<file path="src/rtl/wb_pkg.sv">
// Shared types and sizes for the writeback arbiter and its EX-request buffer.
package wb_pkg;

    localparam int REG_ADDR_W    = 5;
    localparam int XLEN          = 32;
    localparam int WB_FIFO_DEPTH = 2;

    typedef struct packed {
        logic [REG_ADDR_W-1:0] rd;
        logic [XLEN-1:0]       alu;
        logic [XLEN-1:0]       pc;
        logic                  isCall;
    } wb_ex_t;

    typedef enum logic [1:0] {
        OCC_EMPTY = 2'd0,
        OCC_ONE   = 2'd1,
        OCC_FULL  = 2'd2
    } wb_occ_e;

    // Occupancy step: a simultaneous push and pop leaves the level unchanged.
    function automatic wb_occ_e occ_next(input wb_occ_e s, input logic push, input logic pop);
        wb_occ_e n;
        n = s;
        if (push && !pop) begin
            case (s)
                OCC_EMPTY: n = OCC_ONE;
                default:   n = OCC_FULL;
            endcase
        end else if (pop && !push) begin
            case (s)
                OCC_FULL: n = OCC_ONE;
                default:  n = OCC_EMPTY;
            endcase
        end
        return n;
    endfunction

endpackage

</file>
<file path="src/rtl/wb_fifo.sv">
// In-order buffer for accepted EX writeback requests; supports push and pop
// in the same cycle. The caller must never push while full or pop while empty.
module wb_fifo
    import wb_pkg::*;
#(
    parameter int DEPTH = WB_FIFO_DEPTH
) (
    input  logic   clk,
    input  logic   rst_n,
    input  logic   push,
    input  logic   pop,
    output logic   full,
    output logic   empty,
    input  wb_ex_t din,
    output wb_ex_t dout
);

    localparam int PW = (DEPTH > 1) ? $clog2(DEPTH) : 1;
    localparam int CW = $clog2(DEPTH + 1);

    wb_ex_t        mem_q [DEPTH];
    logic [PW-1:0] wr_ptr_q;
    logic [PW-1:0] rd_ptr_q;
    logic [CW-1:0] count_q;

    function automatic logic [PW-1:0] ptr_inc(input logic [PW-1:0] p);
        return (p == PW'(DEPTH - 1)) ? '0 : p + PW'(1);
    endfunction

    assign full  = (count_q == CW'(DEPTH));
    assign empty = (count_q == '0);
    assign dout  = mem_q[rd_ptr_q];

    always_ff @(posedge clk or negedge rst_n) begin
        if (!rst_n) begin
            wr_ptr_q <= '0;
            rd_ptr_q <= '0;
            count_q  <= '0;
            for (int i = 0; i < DEPTH; i++) begin
                mem_q[i] <= '0;
            end
        end else begin
            if (push) begin
                mem_q[wr_ptr_q] <= din;
                wr_ptr_q        <= ptr_inc(wr_ptr_q);
            end
            if (pop) begin
                rd_ptr_q <= ptr_inc(rd_ptr_q);
            end
            if (push && !pop) begin
                count_q <= count_q + CW'(1);
            end else if (pop && !push) begin
                count_q <= count_q - CW'(1);
            end
        end
    end

endmodule

</file>
<file path="src/rtl/wb_arbiter.sv">
// Writeback slot arbiter: loads first, then buffered EX requests, then a same-cycle
// EX request. Optional bypass outputs are built when WB_BYPASS_EN is defined.
module wb_arbiter
    import wb_pkg::*;
(
    input  logic                  clk,
    input  logic                  rst_n,
    input  logic                  ex_valid,
    output logic                  ex_ready,
    input  logic [REG_ADDR_W-1:0] ex_rd,
    input  logic [XLEN-1:0]       ex_alu,
    input  logic [XLEN-1:0]       ex_pc,
    input  logic                  ex_isCall,
    input  logic                  ld_valid,
    input  logic [REG_ADDR_W-1:0] ld_rd,
    input  logic [XLEN-1:0]       ld_data,
    output logic                  wb_we,
    output logic [REG_ADDR_W-1:0] wb_rd,
    output logic [XLEN-1:0]       wb_a,
    output logic [XLEN-1:0]       wb_l,
    output logic [XLEN-1:0]       wb_p,
    output logic                  wb_isLd,
    output logic                  wb_isCall,
    output logic [1:0]            dbg_state_o
`ifdef WB_BYPASS_EN
    ,
    output logic                  byp_valid,
    output logic [REG_ADDR_W-1:0] byp_rd,
    output logic [XLEN-1:0]       byp_data
`endif
);

    wb_occ_e state_q;
    wb_ex_t  ex_req;
    wb_ex_t  head;
    wb_ex_t  gnt;
    logic    fifo_full;
    logic    fifo_empty;
    logic    ex_acc;
    logic    push;
    logic    pop;
    logic    grant_ld;
    logic    grant_ex;

    // Handshake: an EX request transfers on a cycle where ex_valid and ex_ready are both
    // high; ex_ready depends only on occupancy, never on ex_valid or ld_valid.
    assign ex_ready    = !fifo_full;
    assign ex_acc      = ex_valid && ex_ready;
    assign dbg_state_o = state_q;

    always_comb begin
        ex_req.rd     = ex_rd;
        ex_req.alu    = ex_alu;
        ex_req.pc     = ex_pc;
        ex_req.isCall = ex_isCall;
    end

    always_comb begin
        push     = 1'b0;
        pop      = 1'b0;
        grant_ld = 1'b0;
        grant_ex = 1'b0;
        gnt      = ex_req;
        if (ld_valid) begin
            grant_ld = 1'b1;
            push     = ex_acc;
        end else if (!fifo_empty) begin
            grant_ex = 1'b1;
            gnt      = head;
            pop      = 1'b1;
            push     = ex_acc;
        end else if (ex_acc) begin
            // Empty buffer and free slot: issue straight through without buffering.
            grant_ex = 1'b1;
        end
    end

    wb_fifo #(
        .DEPTH(WB_FIFO_DEPTH)
    ) u_fifo (
        .clk  (clk),
        .rst_n(rst_n),
        .push (push),
        .pop  (pop),
        .full (fifo_full),
        .empty(fifo_empty),
        .din  (ex_req),
        .dout (head)
    );

    always_ff @(posedge clk or negedge rst_n) begin
        if (!rst_n) begin
            state_q   <= OCC_EMPTY;
            wb_we     <= 1'b0;
            wb_rd     <= '0;
            wb_a      <= '0;
            wb_l      <= '0;
            wb_p      <= '0;
            wb_isLd   <= 1'b0;
            wb_isCall <= 1'b0;
        end else begin
            state_q   <= occ_next(state_q, push, pop);
            wb_we     <= 1'b0;
            wb_isLd   <= 1'b0;
            wb_isCall <= 1'b0;
            if (grant_ld) begin
                wb_we   <= (ld_rd != '0);
                wb_rd   <= ld_rd;
                wb_l    <= ld_data;
                wb_isLd <= 1'b1;
            end else if (grant_ex) begin
                wb_we     <= (gnt.rd != '0);
                wb_rd     <= gnt.rd;
                wb_a      <= gnt.alu;
                wb_p      <= gnt.pc;
                wb_isCall <= gnt.isCall;
            end
        end
    end

`ifdef WB_BYPASS_EN
    assign byp_valid = wb_we;
    assign byp_rd    = wb_rd;
    assign byp_data  = wb_isCall ? wb_p : (wb_isLd ? wb_l : wb_a);
`endif

endmodule

</file>
<file path="config.mk">
export PLATFORM = ihp-sg13g2
export DESIGN_NAME = wb_arbiter
export DESIGN_NICKNAME = d
export VERILOG_FILES = /design/src/rtl/wb_pkg.sv /design/src/rtl/wb_fifo.sv /design/src/rtl/wb_arbiter.sv
export SDC_FILE = /design/constraint.sdc
export NUM_CORES = 1
export LEC_CHECK = 0
export BUFFER_PORTS_ARGS = -buffer_cell sg13g2_buf_2
export CORE_AREA = 20 20 252 255
export CTS_BUF_LIST = sg13g2_buf_8
export CTS_CLUSTER_SIZE = 8
export DETAILED_ROUTE_END_ITERATION = 6
export DIE_AREA = 0 0 272 275
export PLACE_DENSITY = 0.64
export SLEW_MARGIN = 20
export SYNTH_ARGS = -nofsm -noshare
export SYNTH_HDL_FRONTEND = slang
export SYNTH_SLANG_ARGS = --single-unit
</file>
<file path="constraint.sdc">
create_clock -name clk -period 1.1 [get_ports clk]
set_input_delay 0.11 -clock clk [delete_from_list [all_inputs] [get_ports clk]]
set_output_delay 0.11 -clock clk [all_outputs]
set_load 0.05 [all_outputs]
</file>
==> flow_metrics.env, run 1 <==
export IMPL_syn_num_nets=919
export IMPL_wl_metal4_um=74
export IMPL_tap_cell_count=0
export IMPL_rsz0062_at_grt="true"
export IMPL_clock_sinks=250
export IMPL_dieArea_um2=74800
export IMPL_relSlewSlack_pct=90.4
export IMPL_holdWs_ns=0.0276
export IMPL_min_path_type="primary input to flip-flop"
export IMPL_layout_drive_gt1_share_pct=33.6
export IMPL_cp_max_fo=8
export IMPL_synth_top_area_share_pct=60.6
export IMPL_worst_setup_path_start_kind="flip-flop"
export IMPL_fin_crit_ns=1.04
export IMPL_run_status="complete, no violations"
export IMPL_clock_skew_ns=0.00696
export IMPL_fp_dieH_um=275
export IMPL_fin_nets=1298
export IMPL_cts_tree="built"
export IMPL_crit_chain="nor2b_2, o21ai_1, buf_2, nor2_2, buf_8, buf_8, mux2_1"
export IMPL_min_to="wb_l[13]$_DFFE_PN0P_"
export IMPL_vias=7203
export IMPL_metal3_length_mm=19.6
export IMPL_metal2_length_mm=19.9
export IMPL_yosys_area_share_simple_pct=6.41
export IMPL_place_area_um2=23000
export IMPL_dpl_worst_slack_ns=-0.0657
export IMPL_clockBufferDepth=3
export IMPL_drv_fanout=0
export IMPL_synth_top_cells_by_count="mux2_1, dfrbpq_1, nand2_1"
export IMPL_htreeDepth=3
export IMPL_grt_overflow=0
export IMPL_port_buffers=217
export IMPL_cts_buffers=41
export IMPL_initial_core_util_pct=37.8
export IMPL_antenna_found_initial=0
export IMPL_core_um2=53500
export IMPL_r2r_end="u_fifo.mem_q[3]$_DFFE_PN0P_"
export IMPL_synth_comb_area_leader="multiplexers"
export IMPL_fin_crit_sh_pct=94.9
export IMPL_ys_ff_latch=250
export IMPL_finalHoldViolations=0
export IMPL_max_freq_ghz=0.958
export IMPL_cts_root_buf="buf_8"
export IMPL_worst_pin_slew_ns=0.242
export IMPL_synth_compound_gate_area_share_pct=4.37
export IMPL_finalSetupViolations=0
export IMPL_path_common_cell="buf_8"
export IMPL_drc=0
export IMPL_vdd_ir_drop_max_v=0.0120
export IMPL_r2r_setup_slack_ns=0.06
export IMPL_drtAntennaViolNets=0
export IMPL_synth_area_um2=20200
export IMPL_power_leakage_nw=2010
export IMPL_grt_max_degree=9
export IMPL_critical_path_slowest_cell="dfrbpq_2"
export IMPL_drtPass1Iterations=4
export IMPL_final_max_slew_viol_count=0
export IMPL_wl_mm=39.6
export IMPL_synth_top_area_cell="dfrbpq_1"
export IMPL_hold_depth=2
export IMPL_gp_congestion=0.503
export IMPL_area_growth_syn_to_layout_pct=21.7
export IMPL_fill_cells=2975
export IMPL_syn_inst=808
export IMPL_hold_path_startpoint="ld_data[13]"
export IMPL_design_power_total_mw=36.0
export IMPL_row_count=61
export IMPL_drt_iter0_drc=202
export IMPL_required_ns=1.26
export IMPL_p_per_area_nw_per_um2=1460
export IMPL_grt_pass1_vias=8167
export IMPL_cp_slowest_stage_delay_ns=0.20
export IMPL_design_area_um2=24600
export IMPL_cp_end_kind="flip-flop"
export IMPL_synth_flop_cell="dfrbpq_1"
export IMPL_dp_hpwl_mm=30.1
export IMPL_path_class="flip-flop to flip-flop"
export IMPL_grt_use_total_pct=6.72
export IMPL_wl_per_cell_um=33.3
export IMPL_fin_ws_ns=0.0561
export IMPL_rr_worst_depth=7
export IMPL_postSynthAreaPerCell_um2=25.0
export IMPL_maxCapViolations=0
export IMPL_pin_count=218
export IMPL_arrival_ns=1.20
export IMPL_clk_latency_ns=0.27
export IMPL_synth_seq_area_share_pct=60.6
export IMPL_netlist_top_cells_area="dfrbpq_1, mux2_1, nand2_1"
export IMPL_yosys_warnings=1
export IMPL_antenna_cells=0
export IMPL_synthMostInstantiatedCell="mux2_1"
export IMPL_synth_distinct_cells=28
export IMPL_clk_pin_slew_worst_paths_ns=0.03
export IMPL_synthMuxAreaShare_pct=23.0
export IMPL_vias_per_cell=6.06
export IMPL_r2r_start="u_fifo.count_q[1]$_DFFE_PN0P_"
export IMPL_die_w_um=272
export IMPL_synthXorXnorAreaFrac_pct=0.216
export IMPL_grt_first_pass_wirelength_mm=58.8
[power breakdown]
group / internal (mW) / switching, mW
logic: 6.04 / 5.74
registers: 17.8 / 1.36
clock network: 2.77 / 2.28
total: 26.6 / 9.38
[worst max-delay path by stage]
stage,start,to,slack (ns),cells past startpoint
finish,u_fifo.count_q[1]$_DFFE_PN0P_,u_fifo.mem_q[3]$_DFFE_PN0P_,0.06,7
global route,u_fifo.count_q[0]$_DFFE_PN0P_,wb_a[28]$_DFFE_PN0P_,-0.02,7
global placement,ld_valid,u_fifo.mem_q[92]$_DFFE_PN0P_,-0.05,7
detailed placement,ld_valid,u_fifo.mem_q[95]$_DFFE_PN0P_,-0.07,7
CTS,u_fifo.count_q[1]$_DFFE_PN0P_,u_fifo.mem_q[115]$_DFFE_PN0P_,0.007,7
floorplan,u_fifo.count_q[1]$_DFFE_PN0P_,wb_p[10]$_DFFE_PN0P_,0.06,8
[cell usage in the layout (no fill, tap or decap), drive strengths merged]
cell	Yosys	layout
a21oi	1	1
nor3	2	2
nor4	2	2
nand2	134	134
a21o	2	2
a22oi	68	68
inv	6	10
nor2b	2	2
nor2	9	9
xnor2	2	2
buf	56	417
or4	1	1
o21ai	9	9
a221oi	2	2
xor2	1	1
or2	1	1
dlygate4sd3	0	16
dfrbpq	250	250
nand2b	4	4
mux2	256	256
[layer usage]
layer / GRT usage (%) / vias up / share of wire, %
Metal1: - / 3838 / -
Metal2: 14.8 / 3345 / 50
Metal3: 12.3 / 20 / 50
Metal4: 0 / 0 / 0.19
Metal5: 0 / - / 0
[final cells by class]
type | instances | area (um^2) | share of cell area, %
flip-flops and latches | 250 | 12300 | 49.8
multi-input cells | 496 | 6890 | 28.0
repair buffers | 392 | 4410 | 18.0
clock buffers | 41 | 967 | 3.93
inverters | 6 | 32.7 | 0.133
clock inverters | 4 | 25.4 | 0.103
[worst max-delay path: cells and delay by family, from the launching register on]
kind / cells / cell delay, ns
AND/OR/NAND/NOR: 2 / 0.17
multiplexers: 1 / 0.16
AO/OA/AOI/OAI: 1 / 0.06
flip-flops: 1 / 0.20
buffers and inverters: 3 / 0.33
[cells by family after synthesis]
logic type             count (synthesis)
AO/OA/AOI/OAI                         82
XOR/XNOR                               3
buffers and inverters                 62
flip-flops                           250
multiplexers                         256
AND/OR/NAND/NOR                      155
[stage by stage]
step           utilization (%)  instances  setup TNS [ns]
3_3_place_gp              43.0       1116           -4.12
3_5_place_dp              43.0       1116           -5.18
6_report                  46.0       1189               0
5_1_grt                   46.0       1189          -0.254
2_1_floorplan                -        808               0
4_1_cts                   45.2       1172               0
[state kept, by name, summed over array words and instances, names as in the netlist]
register and cells:
wb_isLd 1, u_fifo.rd_ptr_q 1, wb_l 32, wb_rd 5, dbg_state_o 2, wb_isCall 1
u_fifo.wr_ptr_q 1, wb_a 32, wb_p 32, wb_we 1, u_fifo.count_q 2, u_fifo.mem_q 140
[what timing repair did]
item                                    in CTS  in global routing
gates resized for setup                     13                 26
endpoints found under the setup margin     183                156
setup buffers                                6                  6
hold buffers                                 5                 11
endpoints found under the hold margin        5                 11
pin swaps                                    3                  8
Note: power is estimated with default switching activity, not from simulation.
==> run 2, diff against run 1 <==
==> constraint.sdc (replaced) <==
create_clock -name clk -period 1.1 [get_ports clk]
set_input_delay 0.11 -clock clk [delete_from_list [all_inputs] [get_ports clk]]
set_output_delay 0.11 -clock clk [all_outputs]
set_load 0.01 [all_outputs]
==> run 2 against run 1 <==
Compared with the run above:
- cell count is the same
- critical path depth is the same
- global-route usage is the same
- via count is essentially flat
- utilization is essentially flat
- power shrank 5.5%
- die area is the same
- non-clock buffer count is the same
- register-to-register slack is essentially flat
- critical endpoint unchanged
- worst setup slack is essentially flat
- maximum frequency is essentially flat
==> flow_metrics.env, run 2 (synthesized netlist as in run 1, its figures left out) <==
export IMPL_largest_reg_flops=140
export IMPL_drv_fanout=0
export IMPL_cts_buffers=41
export IMPL_min_to="wb_l[13]$_DFFE_PN0P_"
export IMPL_fin_crit_ns=1.04
export IMPL_cell_internal_pwr_mw=26.5
export IMPL_clock_skew_ns=0.00696
export IMPL_dpl_cell_count=1116
export IMPL_power_leakage_nw=2010
export IMPL_netSwitchingPower_mw=7.46
export IMPL_finalHoldViolations=0
export IMPL_path_class="flip-flop to flip-flop"
export IMPL_vias=7196
export IMPL_core_um2=53500
export IMPL_fin_crit_sh_pct=94.9
export IMPL_clk_pin_slew_worst_paths_ns=0.03
export IMPL_die_w_um=272
export IMPL_post_route_util_pct=46.0
export IMPL_vdd_ir_drop_max_v=0.0120
export IMPL_design_power_total_mw=34.0
export IMPL_pwr_share_clk_pct=14.8
export IMPL_worst_pin_slew_ns=0.242
export IMPL_drt_iter0_drc=205
export IMPL_finalNonFillerCells=1189
export IMPL_pin_count=218
export IMPL_wl_per_cell_um=33.3
export IMPL_mostFrequentLayoutCells="mux2_1, buf_2, dfrbpq_1, nand2_1, buf_8"
export IMPL_pwr_share_seq_pct=56.3
export IMPL_maxCapViolations=0
export IMPL_row_count=61
export IMPL_max_freq_ghz=0.958
export IMPL_gp_congestion=0.503
export IMPL_vias_per_cell=6.05
export IMPL_area_growth_syn_to_layout_pct=21.7
export IMPL_port_buffers=217
export IMPL_finalSetupViolations=0
export IMPL_clockBufferDepth=3
export IMPL_htreeDepth=3
export IMPL_grt_max_degree=9
export IMPL_wl_mm=39.6
export IMPL_fin_ws_ns=0.0562
export IMPL_cts_root_buf="buf_8"
export IMPL_cp_end_kind="flip-flop"
export IMPL_layout_drive_gt1_share_pct=33.6
export IMPL_r2r_end="u_fifo.mem_q[3]$_DFFE_PN0P_"
export IMPL_cts_tree="built"
export IMPL_crit_start="u_fifo.count_q[1]$_DFFE_PN0P_"
export IMPL_combPwrFrac_pct=28.8
export IMPL_tap_cell_count=0
export IMPL_initial_core_util_pct=37.8
export IMPL_top_register="u_fifo.mem_q"
export IMPL_cp_max_fo=8
export IMPL_required_ns=1.26
export IMPL_hold_path_startpoint="ld_data[13]"
export IMPL_grt_pass1_vias=8167
export IMPL_fp_dieH_um=275
export IMPL_rr_worst_depth=7
export IMPL_drtPass1Iterations=4
export IMPL_hold_depth=2
export IMPL_clock_sinks=250
export IMPL_worst_setup_path_start_kind="flip-flop"
export IMPL_antenna_found_initial=0
export IMPL_fin_nets=1298
export IMPL_run_status="complete, no violations"
export IMPL_p_per_area_nw_per_um2=1380
export IMPL_r2r_start="u_fifo.count_q[1]$_DFFE_PN0P_"
export IMPL_relSlewSlack_pct=90.4
export IMPL_arrival_ns=1.20
export IMPL_min_path_type="primary input to flip-flop"
export IMPL_swShare_pct=21.9
export IMPL_r2r_setup_slack_ns=0.06
export IMPL_dpl_worst_slack_ns=-0.0657
export IMPL_dp_hpwl_mm=30.1
export IMPL_grt_overflow=0
export IMPL_grt_use_total_pct=6.72
export IMPL_antenna_cells=0
export IMPL_grt_first_pass_wirelength_mm=58.8
export IMPL_drc=0
export IMPL_rsz0062_at_grt="true"
export IMPL_dieArea_um2=74800
export IMPL_clk_latency_ns=0.27
export IMPL_drtAntennaViolNets=0
export IMPL_final_max_slew_viol_count=0
## run 2: final cells by class
type                       count  area, um^2
fill                        2975       28900
sequential                   250       12300
multi-input combinational    496        6890
timing repair buffer         392        4410
clock buffer                  41         967
inverter                       6        32.7
clock inverter                 4        25.4
## run 2: how the worst max path moves through the flow
stage                                               end  slack [ns]  cells after the start
after floorplan                    wb_a[10]$_DFFE_PN0P_        0.07                      8
after global placement     u_fifo.mem_q[92]$_DFFE_PN0P_       -0.05                      7
after detailed placement   u_fifo.mem_q[95]$_DFFE_PN0P_       -0.07                      7
after CTS                 u_fifo.mem_q[115]$_DFFE_PN0P_       0.007                      7
after global routing               wb_a[28]$_DFFE_PN0P_       -0.02                      7
final                       u_fifo.mem_q[3]$_DFFE_PN0P_        0.06                      7
## run 2: metrics by stage
stage	setup TNS, ns	hold slack, ns	cell area (um^2)
global placement	-4.12	0.276	23000
detailed placement	-5.18	0.279	23000
global route	-0.249	0.000788	24600
floorplan	0	0.142	20200
CTS	0	0.00231	24200
finish	0	0.0276	24600
## run 2: critical path, stage by stage, from the launching register on
cell	delay, ns
dfrbpq_2	0.20
nor2b_2	0.06
o21ai_1	0.06
buf_2	0.10
nor2_2	0.11
buf_8	0.13
buf_8	0.10
mux2_1	0.16
## run 2: per-layer routing
metal	GRT usage, %	up-vias	wire length (um)
Metal5	0	-	0
Metal3	12.3	16	19600
Metal1	-	3839	-
Metal4	0	0	64
Metal2	14.8	3341	19900
## run 2: what timing repair did
| action | in CTS | in global routing |
|---|---|---|
| setup buffers | 6 | 6 |
| hold endpoints to repair | 5 | 11 |
| hold buffers | 5 | 11 |
| setup endpoints to repair | 183 | 155 |
| pin swaps | 3 | 8 |
| cloned | 0 | 0 |
| gates resized for setup | 13 | 25 |
## run 2: power groups by stage
stage | Clock [mW] | Combinational [mW] | Sequential (mW)
floorplan | 0 | 6.41 | 19.1
global placement | 0 | 9.43 | 19.2
detailed placement | 0 | 9.54 | 19.3
CTS | 5.14 | 9.70 | 19.2
global route | 5.46 | 10.6 | 19.4
finish | 5.04 | 9.81 | 19.2
